## src/rtl/bu_fetch_if.sv

```systemverilog
// Fetch-queue bus bundle: instruction-memory port, redirect input and ID-side handshake.
interface bu_fetch_if #(
    parameter int DATA_W = 16,
    parameter int ADDR_W = 12,
    parameter int DEPTH  = 4
);
    logic                       fetch_en;
    logic                       imem_req;
    logic [ADDR_W-1:0]          imem_addr;
    logic [DATA_W-1:0]          imem_data;
    logic                       redirect_valid;
    logic [ADDR_W-1:0]          redirect_pc;
    logic                       id_valid;
    logic                       id_ready;
    logic [DATA_W-1:0]          id_instr;
    logic [ADDR_W-1:0]          id_pc;
    logic [$clog2(DEPTH):0]     count;

    modport master (
        input  fetch_en, imem_data, redirect_valid, redirect_pc, id_ready,
        output imem_req, imem_addr, id_valid, id_instr, id_pc, count
    );

    modport slave (
        output fetch_en, imem_data, redirect_valid, redirect_pc, id_ready,
        input  imem_req, imem_addr, id_valid, id_instr, id_pc, count
    );
endinterface

```

## src/rtl/bu_fetch_queue.sv

```systemverilog
// Instruction-fetch front end: owns the fetch PC, issues 1-cycle-latency imem requests
// and buffers {pc, instr} pairs in a show-ahead FIFO drained by ID.
module bu_fetch_queue #(
    parameter int              DATA_W   = 16,
    parameter int              ADDR_W   = 12,
    parameter int              DEPTH    = 4,
    parameter logic [ADDR_W-1:0] RESET_PC = '0,
    parameter logic [ADDR_W-1:0] PC_STEP  = 1
) (
    input  logic      clk,
    input  logic      rst,
    bu_fetch_if.master bus
);
    localparam int PTR_W = $clog2(DEPTH);
    localparam int CNT_W = PTR_W + 1;

    typedef struct packed {
        logic [ADDR_W-1:0] pc;
        logic [DATA_W-1:0] instr;
    } entry_t;

    entry_t             mem [DEPTH];
    logic               run;
    logic               inflight;
    logic [ADDR_W-1:0]  fetch_pc;
    logic [ADDR_W-1:0]  inflight_pc;
    logic [PTR_W-1:0]   rd_ptr;
    logic [PTR_W-1:0]   wr_ptr;
    logic [CNT_W-1:0]   cnt;
    logic [CNT_W:0]     credits_used;
    logic               nonempty;
    logic               issue;
    logic               push;
    logic               pop;

    // Credits come from registered state only, so an outstanding request always has a slot.
    assign credits_used = {1'b0, cnt} + {{CNT_W{1'b0}}, inflight};
    assign nonempty     = (cnt != '0);
    assign issue        = run & bus.fetch_en & ~bus.redirect_valid
                        & (credits_used < (CNT_W+1)'(DEPTH));
    assign push         = inflight & ~bus.redirect_valid;
    assign pop          = nonempty & bus.id_ready & ~bus.redirect_valid;

    always_ff @(posedge clk or posedge rst) begin
        if (rst) begin
            run         <= 1'b0;
            inflight    <= 1'b0;
            fetch_pc    <= RESET_PC;
            inflight_pc <= '0;
            rd_ptr      <= '0;
            wr_ptr      <= '0;
            cnt         <= '0;
        end else begin
            run <= 1'b1;
            if (bus.redirect_valid) begin
                // The response to any request issued last cycle arrives next cycle and is dropped.
                inflight <= 1'b0;
                fetch_pc <= bus.redirect_pc;
                rd_ptr   <= '0;
                wr_ptr   <= '0;
                cnt      <= '0;
            end else begin
                inflight <= issue;
                if (issue) begin
                    fetch_pc    <= fetch_pc + PC_STEP;
                    inflight_pc <= fetch_pc;
                end
                if (push) wr_ptr <= wr_ptr + 1'b1;
                if (pop)  rd_ptr <= rd_ptr + 1'b1;
                case ({push, pop})
                    2'b10:   cnt <= cnt + 1'b1;
                    2'b01:   cnt <= cnt - 1'b1;
                    default: cnt <= cnt;
                endcase
            end
        end
    end

    // Storage needs no reset: contents are only visible while cnt says they are valid.
    always_ff @(posedge clk) begin
        if (push) mem[wr_ptr] <= '{pc: inflight_pc, instr: bus.imem_data};
    end

    assign bus.imem_req  = issue;
    assign bus.imem_addr = fetch_pc;
    assign bus.id_valid  = nonempty;
    assign bus.id_instr  = nonempty ? mem[rd_ptr].instr : '0;
    assign bus.id_pc     = nonempty ? mem[rd_ptr].pc    : '0;
    assign bus.count     = cnt;
endmodule

```

## src/flat_wrapper.sv

```systemverilog
// flat-port wrapper written by rule: the top's interface ports become plain ports
module bu_fetch_queue_flat 
#(
    parameter int              DATA_W   = 16,
    parameter int              ADDR_W   = 12,
    parameter int              DEPTH    = 4,
    parameter logic [ADDR_W-1:0] RESET_PC = '0,
    parameter logic [ADDR_W-1:0] PC_STEP  = 1
)
  (clk, rst, bus_fetch_en, bus_imem_data, bus_redirect_valid, bus_redirect_pc, bus_id_ready, bus_imem_req, bus_imem_addr, bus_id_valid, bus_id_instr, bus_id_pc, bus_count);
  bu_fetch_if #(.DATA_W(DATA_W), .ADDR_W(ADDR_W), .DEPTH(DEPTH)) bus_i ();
  input  logic clk;
  input  logic rst;
  input wire logic [$bits(bus_i.fetch_en)-1:0] bus_fetch_en;
  input wire logic [$bits(bus_i.imem_data)-1:0] bus_imem_data;
  input wire logic [$bits(bus_i.redirect_valid)-1:0] bus_redirect_valid;
  input wire logic [$bits(bus_i.redirect_pc)-1:0] bus_redirect_pc;
  input wire logic [$bits(bus_i.id_ready)-1:0] bus_id_ready;
  output wire logic [$bits(bus_i.imem_req)-1:0] bus_imem_req;
  output wire logic [$bits(bus_i.imem_addr)-1:0] bus_imem_addr;
  output wire logic [$bits(bus_i.id_valid)-1:0] bus_id_valid;
  output wire logic [$bits(bus_i.id_instr)-1:0] bus_id_instr;
  output wire logic [$bits(bus_i.id_pc)-1:0] bus_id_pc;
  output wire logic [$bits(bus_i.count)-1:0] bus_count;
  assign bus_i.fetch_en = bus_fetch_en;
  assign bus_i.imem_data = bus_imem_data;
  assign bus_i.redirect_valid = bus_redirect_valid;
  assign bus_i.redirect_pc = bus_redirect_pc;
  assign bus_i.id_ready = bus_id_ready;
  assign bus_imem_req = bus_i.imem_req;
  assign bus_imem_addr = bus_i.imem_addr;
  assign bus_id_valid = bus_i.id_valid;
  assign bus_id_instr = bus_i.id_instr;
  assign bus_id_pc = bus_i.id_pc;
  assign bus_count = bus_i.count;
  bu_fetch_queue #(.DATA_W(DATA_W), .ADDR_W(ADDR_W), .DEPTH(DEPTH), .RESET_PC(RESET_PC), .PC_STEP(PC_STEP)) u_core (.clk(clk), .rst(rst), .bus(bus_i));
endmodule
```

## config.mk

```make
export PLATFORM = ihp-sg13g2
export DESIGN_NAME = bu_fetch_queue_flat
export DESIGN_NICKNAME = d
export VERILOG_FILES = /design/src/rtl/bu_fetch_if.sv /design/src/rtl/bu_fetch_queue.sv /design/src/flat_wrapper.sv
export SDC_FILE = /design/constraint.sdc
export NUM_CORES = 1
export LEC_CHECK = 0
export ABC_CLOCK_PERIOD_IN_PS = 2100
export CAP_MARGIN = 5
export CORE_MARGIN = 20
export CORE_UTILIZATION = 50
export DETAILED_ROUTE_END_ITERATION = 8
export DONT_BUFFER_PORTS = 1
export HOLD_SLACK_MARGIN = 0.1
export PLACE_DENSITY = 0.71
export SLEW_MARGIN = 20
export SYNTH_ARGS = -nofsm -noshare
export SYNTH_HDL_FRONTEND = slang
export SYNTH_SLANG_ARGS = --single-unit
export TNS_END_PERCENT = 100
```

## constraint.sdc

```tcl
create_clock -name clk -period 2.1 [get_ports clk]
set_clock_uncertainty 0.15 [all_clocks]
set_input_delay 0.525 -clock clk [delete_from_list [all_inputs] [get_ports clk]]
set_output_delay 0.525 -clock clk [all_outputs]
set_load 0.03 [all_outputs]
```

==> flow_metrics.env, run 1 <==
export IMPL_outcome="finished, violations left"
export IMPL_failed_checks="max-fanout violations"
export IMPL_power_density_mw_per_mm2=567
export IMPL_final_antenna_net_count=0
export IMPL_port_buffers=0
export IMPL_worst_slew_pin_slew_ns=0.341
export IMPL_tap_cells=0
export IMPL_path_clk_slew_ns=0.02
export IMPL_area_delta_synth_final_pct=19.9
export IMPL_drive_above_1_share_pct=10.6
export IMPL_leakage_nw=667
export IMPL_numClockSinks=145
export IMPL_dr_pass1_iters=4
export IMPL_die_x_um=196
export IMPL_cp_max_fo=7
export IMPL_n_fill_cell=1100
export IMPL_cp_data_required_time_ns=1.42
export IMPL_maxSlewHeadroom_pct=86.4
export IMPL_syn_area_mm2=0.0121
export IMPL_path_class="reg2out"
export IMPL_initialDrtViolationCount=144
export IMPL_maxCapViolations=0
export IMPL_ctsLongestPathBuffers=3
export IMPL_routabilityCongestion=0.530
export IMPL_post_route_period_util_pct=95.7
export IMPL_hold_class="in2reg"
export IMPL_worstPathArrival_ns=1.34
export IMPL_ys_seq_area_share_pct=58.6
export IMPL_max_freq_mhz=497
export IMPL_ys_warn_count=1
export IMPL_dpl_hpwl_um=14400
export IMPL_cp_end_kind="primary output"
export IMPL_antenna_found_initial=0
export IMPL_fp_dieH_um=196
export IMPL_synthCells=476
export IMPL_groute_usage_overall_pct=7.07
export IMPL_cts_htree_levels=5
export IMPL_cts_tree="built"
export IMPL_via_per_inst=5.97
export IMPL_ys_ff_latch=145
export IMPL_wirelength_um=19800
export IMPL_setup_tns_ns=0
export IMPL_root_buffer="buf_8"
export IMPL_grt_pass1_wl_um=31200
export IMPL_core_region_area_mm2=0.0235
export IMPL_vdd_drop_max_mv=3.23
export IMPL_dr_total_vias=3986
export IMPL_clkLatencyLatePin_ns=0.37
export IMPL_rsz0062_at_grt="no"
export IMPL_worst_setup_path_start_kind="flop"
export IMPL_diodes=0
export IMPL_die_area_mm2=0.0383
export IMPL_fin_cells=668
export IMPL_start_util_pct=51.6
export IMPL_post_cts_setup_buffer_count=0
export IMPL_wl_per_cell_um=29.7
export IMPL_setup_violations=0
export IMPL_drv_fanout=1
export IMPL_drcViolationCount=0
export IMPL_placed_cells=600
export IMPL_overflow=0
export IMPL_cts_buffers=49
export IMPL_finalHoldViolations=0
export IMPL_syn_area_per_cell_um2=25.5
export IMPL_fin_crit_ns=2.01
export IMPL_finalMaxSlewViolations=0
export IMPL_grt_pass1_vias=4384
export IMPL_io_pins=78
export IMPL_grt_max_degree=20
export IMPL_synth_distinct_cells=31
export IMPL_finalNetCount=688
export IMPL_num_rows=40
==> path summary, 6_finish.rpt <==
| kind | start | to | slack (ns) | cells after the start |
|---|---|---|---|---|
| hold reg to reg | u_core.mem[3][22] | u_core.mem[3][22] | 0.16 | 1 |
| setup / recovery | u_core.rd_ptr[0] | bus_id_pc[9] | 0.09 | 3 |
| setup reg to reg | u_core.bus.imem_addr[0] | u_core.bus.imem_addr[9] | 0.54 | 5 |
| min in group asynchronous | rst | u_core.bus.imem_addr[0] | 0.27 | 1 |
| hold / removal | bus_redirect_valid | u_core.bus.imem_addr[9] | 0.12 | 2 |
| max in group asynchronous | rst | u_core.bus.imem_addr[4] | 1.09 | 3 |
==> cell usage after synthesis <==
master,number,area (um^2)
a21oi_1,6,54.4
a22oi_1,7,75.9
and2_1,29,263
buf_1,9,65.3
buf_2,10,90.7
buf_4,9,131
buf_8,6,142
dfrbpq_1,145,7100
inv_1,11,59.9
inv_4,1,10.9
mux2_1,119,2160
mux2_2,1,20.0
mux4_1,28,1070
nand2_1,22,160
nand2_2,1,10.9
nand2b_1,3,27.2
nand3_1,9,81.6
nand3b_1,4,50.8
nand4_1,5,54.4
nor2_1,14,102
nor2_2,3,32.7
nor2b_1,1,9.07
nor3_1,4,36.3
nor4_1,1,10.9
nor4_2,1,21.8
o21ai_1,15,136
or2_1,2,18.1
or3_1,1,12.7
tiehi,1,7.26
xnor2_1,6,87.1
xor2_1,2,29.0
==> critical path, cell delays in order, from the launching register on <==
cell	delay (ns)
dfrbpq_1	0.29
buf_2	0.24
mux4_1	0.28
and2_1	0.16
==> cell usage in the layout, fill, tap and decap left out, drive strengths merged <==
cell	netlist	final
dfrbpq	145	145
mux2	120	120
tiehi	1	113
buf	34	95
and2	29	29
mux4	28	28
inv	12	27
nand2	23	23
nor2	17	17
o21ai	15	15
nand3	9	9
a22oi	7	7
xnor2	6	6
a21oi	6	6
nand4	5	5
nand3b	4	4
nor3	4	4
dlygate4sd3	0	4
nand2b	3	3
or2	2	2
xor2	2	2
nor4	2	2
or3	1	1
nor2b	1	1
==> where the power goes <==
part           internal, mW  total (mW)  switching (mW)
combinational         0.366       0.622           0.256
clock                  2.28        3.26           0.981
sequential             4.18        4.36           0.183
==> layout make-up <==
class / instances / area [um^2] / share of cell area (%)
clock buffers: 49 / 1500 / 10.3
clock inverters: 15 / 81.6 / 0.561
inverters: 12 / 70.8 / 0.487
multi-input cells: 284 / 4530 / 31.1
flip-flops and latches: 145 / 7110 / 48.9
tie cells: 113 / 820 / 5.64
repair buffers: 50 / 432 / 2.97
==> flip-flops by register name, summed over array words and instances (netlist names) <==
signal,flops
u_core.mem,112
u_core.bus.imem_addr,12
u_core.inflight_pc,12
u_core.bus.count,3
u_core.rd_ptr,2
u_core.wr_ptr,2
u_core.inflight,1
u_core.run,1
==> per-layer routing <==
| metal | GRT usage [%] | vias up | share of wire (%) | wire [um] |
|---|---|---|---|---|
| Metal3 | 11.9 | 31 | 47 | 9380 |
| Metal2 | 16.9 | 1842 | 52 | 10300 |
| Metal4 | 0.0230 | 0 | 0.74 | 147 |
| Metal5 | 0 | - | 0 | 0 |
| Metal1 | - | 2113 | - | - |
==> metrics by stage <==
step | cell area (um^2) | hold WS, ns | total power [mW] | setup WS [ns] | util (%)
after floorplan | 12900 | 0.142 | 4.87 | 0.396 | -
after global placement | 12900 | 0.158 | 4.99 | 0.327 | 54.7
after detailed placement | 12900 | 0.159 | 5.01 | 0.337 | 54.7
after CTS | 14500 | 0.105 | 8.29 | 0.000853 | 61.8
after global routing | 14500 | 0.101 | 8.51 | 0.00534 | 61.8
final | 14500 | 0.118 | 8.24 | 0.0893 | 61.8
==> timing repair <==
action	in CTS	in global routing
hold buffers	4	0
hold endpoints to repair	9	0
pin swaps	0	0
resized for setup	3	5
setup endpoints to repair	16	24
==> cells by family after synthesis <==
logic type,Yosys count,synth area share [%]
AO/OA/AOI/OAI,28,2.20
XOR/XNOR,8,0.957
buffers and inverters,46,4.11
flip-flops,145,58.6
multiplexers,148,26.8
other,1,0.0598
AND/OR/NAND/NOR,100,7.34
Note: power is estimated with default switching activity, not from simulation.
==> run 2: changes to the inputs <==
--- a/config.mk
+++ b/config.mk
@@ -13,6 +13,7 @@
 export DONT_BUFFER_PORTS = 1
 export HOLD_SLACK_MARGIN = 0.1
 export PLACE_DENSITY = 0.71
+export SETUP_SLACK_MARGIN = 0.15
 export SLEW_MARGIN = 20
 export SYNTH_ARGS = -nofsm -noshare
 export SYNTH_HDL_FRONTEND = slang
==> run 2 against run 1 <==
  * The flow still finishes with violations (max-fanout violations)
  * Global-route usage hardly changed
  * Flip-flop and latch count unchanged
  * Final cell count up 0.15%
  * Die area is the same
  * Setup slack better by 0.11 ns
  * Critical path depth is the same
  * Critical path type unchanged
  * Largest cell class unchanged
==> flow_metrics.env, run 2 (synthesis gave the netlist of run 1 again) <==
export IMPL_largest_reg_flops=112
export IMPL_cp_max_fo=7
export IMPL_drv_fanout=1
export IMPL_min_to="u_core.bus.imem_addr[9]"
export IMPL_dr_total_vias=3999
export IMPL_n_fill_cell=1097
export IMPL_hold_class="in2reg"
export IMPL_wirelength_um=19900
export IMPL_path_clk_slew_ns=0.02
export IMPL_groute_usage_overall_pct=7.09
export IMPL_root_buffer="buf_8"
export IMPL_rsz0062_at_grt="yes"
export IMPL_drcViolationCount=0
export IMPL_numClockSinks=145
export IMPL_max_freq_mhz=526
export IMPL_area_delta_synth_final_pct=20.8
export IMPL_cp_slowest_cell="dfrbpq_2"
export IMPL_setup_violations=0
export IMPL_cp_end_kind="primary output"
export IMPL_hold_path_depth=2
export IMPL_reg2reg_from="u_core.bus.imem_addr[0]"
export IMPL_ctsLongestPathBuffers=3
export IMPL_grt_pass1_wl_um=31300
export IMPL_via_per_inst=5.98
export IMPL_finalHoldViolations=0
export IMPL_wl_per_cell_um=29.8
export IMPL_layout_commonest_cell="dfrbpq_1"
export IMPL_maxSlewHeadroom_pct=86.4
export IMPL_core_region_area_mm2=0.0235
export IMPL_finalNetCount=689
export IMPL_start_util_pct=51.6
export IMPL_die_area_mm2=0.0383
export IMPL_io_pins=78
export IMPL_r2r_end="u_core.bus.imem_addr[9]"
export IMPL_final_cell_mix="140 x dfrbpq_1, 119 x mux2_1, 113 x tiehi"
export IMPL_timing_hold_ws_ns=0.117
export IMPL_r2r_setup_slack_ns=0.54
export IMPL_final_antenna_net_count=0
export IMPL_fp_dieH_um=196
export IMPL_outcome="finished, violations left"
export IMPL_largest_register="u_core.mem"
export IMPL_min_from="bus_redirect_valid"
export IMPL_worst_slew_pin_slew_ns=0.341
export IMPL_cts_tree="built"
export IMPL_finalMaxSlewViolations=0
export IMPL_max_stage_delay_ns=0.26
export IMPL_path_class="reg2out"
export IMPL_worstPathCellList="buf_4, mux4_1, and2_1"
export IMPL_fin_crit_ns=1.90
export IMPL_initialDrtViolationCount=136
export IMPL_dr_pass1_iters=4
export IMPL_maxCapViolations=0
export IMPL_die_x_um=196
export IMPL_clkLatencyLatePin_ns=0.36
export IMPL_antenna_found_initial=0
export IMPL_port_buffers=0
export IMPL_diodes=0
export IMPL_cp_data_required_time_ns=1.42
export IMPL_power_total_mw=8.27
export IMPL_grt_pass1_vias=4379
export IMPL_worst_setup_path_start_kind="flop"
export IMPL_cts_buffers=49
export IMPL_failed_checks="max-fanout violations"
export IMPL_grt_max_degree=20
export IMPL_num_rows=40
export IMPL_overflow=0
export IMPL_reg2regPathDepth=5
export IMPL_worstPathArrival_ns=1.23
export IMPL_setup_tns_ns=0
export IMPL_routabilityCongestion=0.530
export IMPL_cts_htree_levels=5
export IMPL_drive_above_1_share_pct=15.2
export IMPL_tap_cells=0
export IMPL_post_route_period_util_pct=90.6
export IMPL_vdd_drop_max_mv=6.91
export IMPL_power_density_mw_per_mm2=564
export IMPL_dpl_hpwl_um=14400
export IMPL_leakage_nw=663
run 2: repair_timing:
action	CTS	global route
pin swaps	0	3
endpoints found under the hold margin	9	0
endpoints found under the setup margin	28	26
setup buffers	0	1
hold buffers	4	0
gates resized for setup	36	11
run 2: where the power goes:
group          internal [mW]  switching, mW  total [mW]
clock network           2.28          0.982        3.26
registers               4.18          0.184        4.36
logic                  0.386          0.259       0.645
run 2: layout make-up:
| type | instances | area [um^2] | share of cell area [%] |
|---|---|---|---|
| Multi-Input combinational cell | 284 | 4560 | 31.1 |
| Clock buffer | 49 | 1500 | 10.3 |
| Tie cell | 113 | 820 | 5.60 |
| Inverter | 12 | 70.8 | 0.483 |
| Timing Repair Buffer | 51 | 504 | 3.44 |
| Clock inverter | 15 | 81.6 | 0.557 |
| Sequential cell | 145 | 7110 | 48.5 |
run 2: worst max-delay path by stage:
stage	start	end	slack [ns]	depth (start not counted)
after detailed placement	bus_redirect_valid	u_core.mem[0][9]	0.34	5
final	u_core.rd_ptr[0]	bus_id_pc[9]	0.20	3
after CTS	u_core.bus.count[1]	bus_id_pc[8]	0.17	4
after global placement	bus_redirect_valid	u_core.mem[0][14]	0.33	5
after floorplan	bus_redirect_valid	bus_imem_req	0.40	6
after global routing	u_core.rd_ptr[0]	bus_id_pc[9]	0.14	3
run 2: layer usage:
layer	share of wire (%)	up-vias	GRT usage [%]	routed length [um]
Metal5	0	-	0	0
Metal4	0.89	0	0.0230	178
Metal3	47	38	11.9	9350
Metal2	52	1844	17.0	10400
Metal1	-	2117	-	-
run 2: metrics by stage:
step | std cells | setup slack, ns | instance area (um^2) | util (%)
3_3_place_gp | 600 | 0.327 | 12900 | 54.7
5_1_grt | 669 | 0.136 | 14700 | 62.3
2_1_floorplan | 588 | 0.396 | 12900 | -
3_5_place_dp | 600 | 0.337 | 12900 | 54.7
4_1_cts | 668 | 0.166 | 14600 | 62.1
6_report | 669 | 0.198 | 14700 | 62.3
run 2: critical path: cells and delay by family, from the launching register on:
kind          cells  cell delay [ns]
buf+inv           1             0.19
flops             1             0.26
mux               1             0.25
simple gates      1             0.17
==> run 3: changes to the inputs <==
--- a/config.mk
+++ b/config.mk
@@ -5,7 +5,7 @@
 export SDC_FILE = /design/constraint.sdc
 export NUM_CORES = 1
 export LEC_CHECK = 0
-export ABC_CLOCK_PERIOD_IN_PS = 2100
+export ABC_CLOCK_PERIOD_IN_PS = 2000
 export CAP_MARGIN = 5
 export CORE_MARGIN = 20
 export CORE_UTILIZATION = 50
==> constraint.sdc (replaced) <==
create_clock -name clk -period 2 [get_ports clk]
set_clock_uncertainty 0.15 [all_clocks]
set_input_delay 0.5 -clock clk [delete_from_list [all_inputs] [get_ports clk]]
set_output_delay 0.5 -clock clk [all_outputs]
set_load 0.03 [all_outputs]
==> run 3 against run 2 <==
  * The flow still finishes with violations (max-fanout violations)
  * Final cell count rose by 5.7%
  * Via count rose by 4.2%
  * Non-clock buffer count increased by 38
  * Sequential power is 5.0% higher
  * Clock power is 5% higher
  * Combinational power rose by 19%
  * Critical path depth up 1
  * Critical endpoint is now bus_id_instr[1]
==> flow_metrics.env, run 3 (synthesis gave the netlist of run 1 again) <==
export IMPL_largest_reg_flops=112
export IMPL_rsz0062_at_grt="yes"
export IMPL_overflow=0
export IMPL_setup_ws_ns=0.190
export IMPL_grt_max_degree=17
export IMPL_maxCapViolations=0
export IMPL_area_delta_synth_final_pct=26.8
export IMPL_cts_buffers=49
export IMPL_worstPathArrival_ns=1.16
export IMPL_grt_pass1_vias=4495
export IMPL_dpl_hpwl_um=14700
export IMPL_core_region_area_mm2=0.0235
export IMPL_wl_per_cell_um=29.5
export IMPL_finalNetCount=727
export IMPL_num_rows=40
export IMPL_fin_util_pct=65.4
export IMPL_worst_setup_path_start_kind="flop"
export IMPL_cp_max_fo=7
export IMPL_cp_end_kind="primary output"
export IMPL_antenna_found_initial=0
export IMPL_finalMaxSlewViolations=0
export IMPL_path_clk_slew_ns=0.03
export IMPL_fin_crit_ns=1.81
export IMPL_n_fill_cell=1054
export IMPL_setup_tns_ns=0
export IMPL_layout_commonest_cell="dfrbpq_1"
export IMPL_cp_endpoint="bus_id_instr[1]"
export IMPL_grt_pass1_wl_um=31800
export IMPL_port_buffers=0
export IMPL_die_area_mm2=0.0383
export IMPL_r2r_end="u_core.bus.imem_addr[9]"
export IMPL_dpl_cell_area_mm2=0.0130
export IMPL_maxSlewHeadroom_pct=86.7
export IMPL_post_place_ws_ns=0.248
export IMPL_groute_usage_overall_pct=7.23
export IMPL_timing_hold_ws_ns=0.118
export IMPL_diodes=0
export IMPL_failed_checks="max-fanout violations"
export IMPL_final_cell_mix="140 x dfrbpq_1, 119 x mux2_1, 113 x tiehi"
export IMPL_ctsLongestPathBuffers=3
export IMPL_cts_htree_levels=5
export IMPL_vdd_drop_max_mv=29.6
export IMPL_worst_slew_pin_slew_ns=0.334
export IMPL_hold_class="in2reg"
export IMPL_drcViolationCount=0
export IMPL_cp_data_required_time_ns=1.35
export IMPL_routabilityCongestion=0.533
export IMPL_clkLatencyLatePin_ns=0.37
export IMPL_power_density_mw_per_mm2=571
export IMPL_setup_violations=0
export IMPL_drv_fanout=1
export IMPL_wirelength_um=20800
export IMPL_cts_tree="built"
export IMPL_multi_input_area_mm2=0.00457
export IMPL_crit_start="u_core.rd_ptr[0]"
export IMPL_dr_pass1_iters=4
export IMPL_die_x_um=196
export IMPL_io_pins=78
export IMPL_start_util_pct=51.6
export IMPL_via_per_inst=5.89
export IMPL_post_route_period_util_pct=90.5
export IMPL_reg2reg_from="u_core.bus.imem_addr[0]"
export IMPL_leakage_nw=634
export IMPL_largest_register="u_core.mem"
export IMPL_numClockSinks=145
export IMPL_final_antenna_net_count=0
export IMPL_finalHoldViolations=0
export IMPL_initialDrtViolationCount=175
export IMPL_root_buffer="buf_8"
export IMPL_fp_dieH_um=196
export IMPL_max_freq_mhz=552
export IMPL_fin_area_mm2=0.0154
export IMPL_drive_above_1_share_pct=15.3
export IMPL_r2r_setup_slack_ns=0.40
export IMPL_reg2regPathDepth=5
export IMPL_regArea_mm2=0.00711
export IMPL_path_class="reg2out"
export IMPL_tap_cells=0
export IMPL_dr_total_vias=4165
export IMPL_outcome="finished, violations left"
==> run 3: how the worst min path moves through the flow <==
stage               cells after the start  slack (ns)                   from               endpoint
floorplan                               2        0.14  u_core.inflight_pc[3]  u_core.inflight_pc[3]
global placement                        1        0.16      u_core.mem[2][10]      u_core.mem[2][10]
CTS                                     1        0.10       bus_imem_data[3]       u_core.mem[2][3]
finish                                  1        0.12       bus_imem_data[5]       u_core.mem[0][5]
detailed placement                      1        0.16      u_core.mem[3][18]      u_core.mem[3][18]
global route                            1        0.10       bus_imem_data[0]       u_core.mem[1][0]
==> run 3: power breakdown <==
part / internal, mW / switching, mW
logic: 0.478 / 0.290
clock network: 2.39 / 1.04
registers: 4.39 / 0.198
total: 7.26 / 1.53
==> run 3: metrics by stage <==
stage	cells	power, mW
6_report	707	8.79
5_1_grt	707	9.04
4_1_cts	693	8.76
3_5_place_dp	605	5.27
3_3_place_gp	605	5.25
2_1_floorplan	588	5.11
==> run 3: worst max-delay path, stage by stage (launching register included) <==
cell	delay, ns
dfrbpq_2	0.22
buf_16	0.10
buf_8	0.10
mux4_1	0.24
and2_2	0.13
==> run 3: layout make-up <==
| cell class | count | area share, % |
|---|---|---|
| clock buffers | 49 | 9.78 |
| clock inverters | 15 | 0.531 |
| inverters | 12 | 0.460 |
| multi-input cells | 284 | 29.7 |
| flip-flops and latches | 145 | 46.2 |
| tie cells | 113 | 5.33 |
| repair buffers | 89 | 7.96 |
==> run 3: routing by layer <==
| layer | track usage [%] | wire length [um] |
|---|---|---|
| Metal5 | 0 | 0 |
| Metal3 | 12.0 | 9600 |
| Metal2 | 17.6 | 11000 |
| Metal4 | 0 | 187 |
==> run 3: what timing repair did <==
action,in CTS,in global routing
gates cloned,0,0
hold buffers,23,10
setup buffers,1,3
hold endpoints to repair,45,19
resized for setup,42,17
pin swaps,5,12
endpoints found under the setup margin,29,28
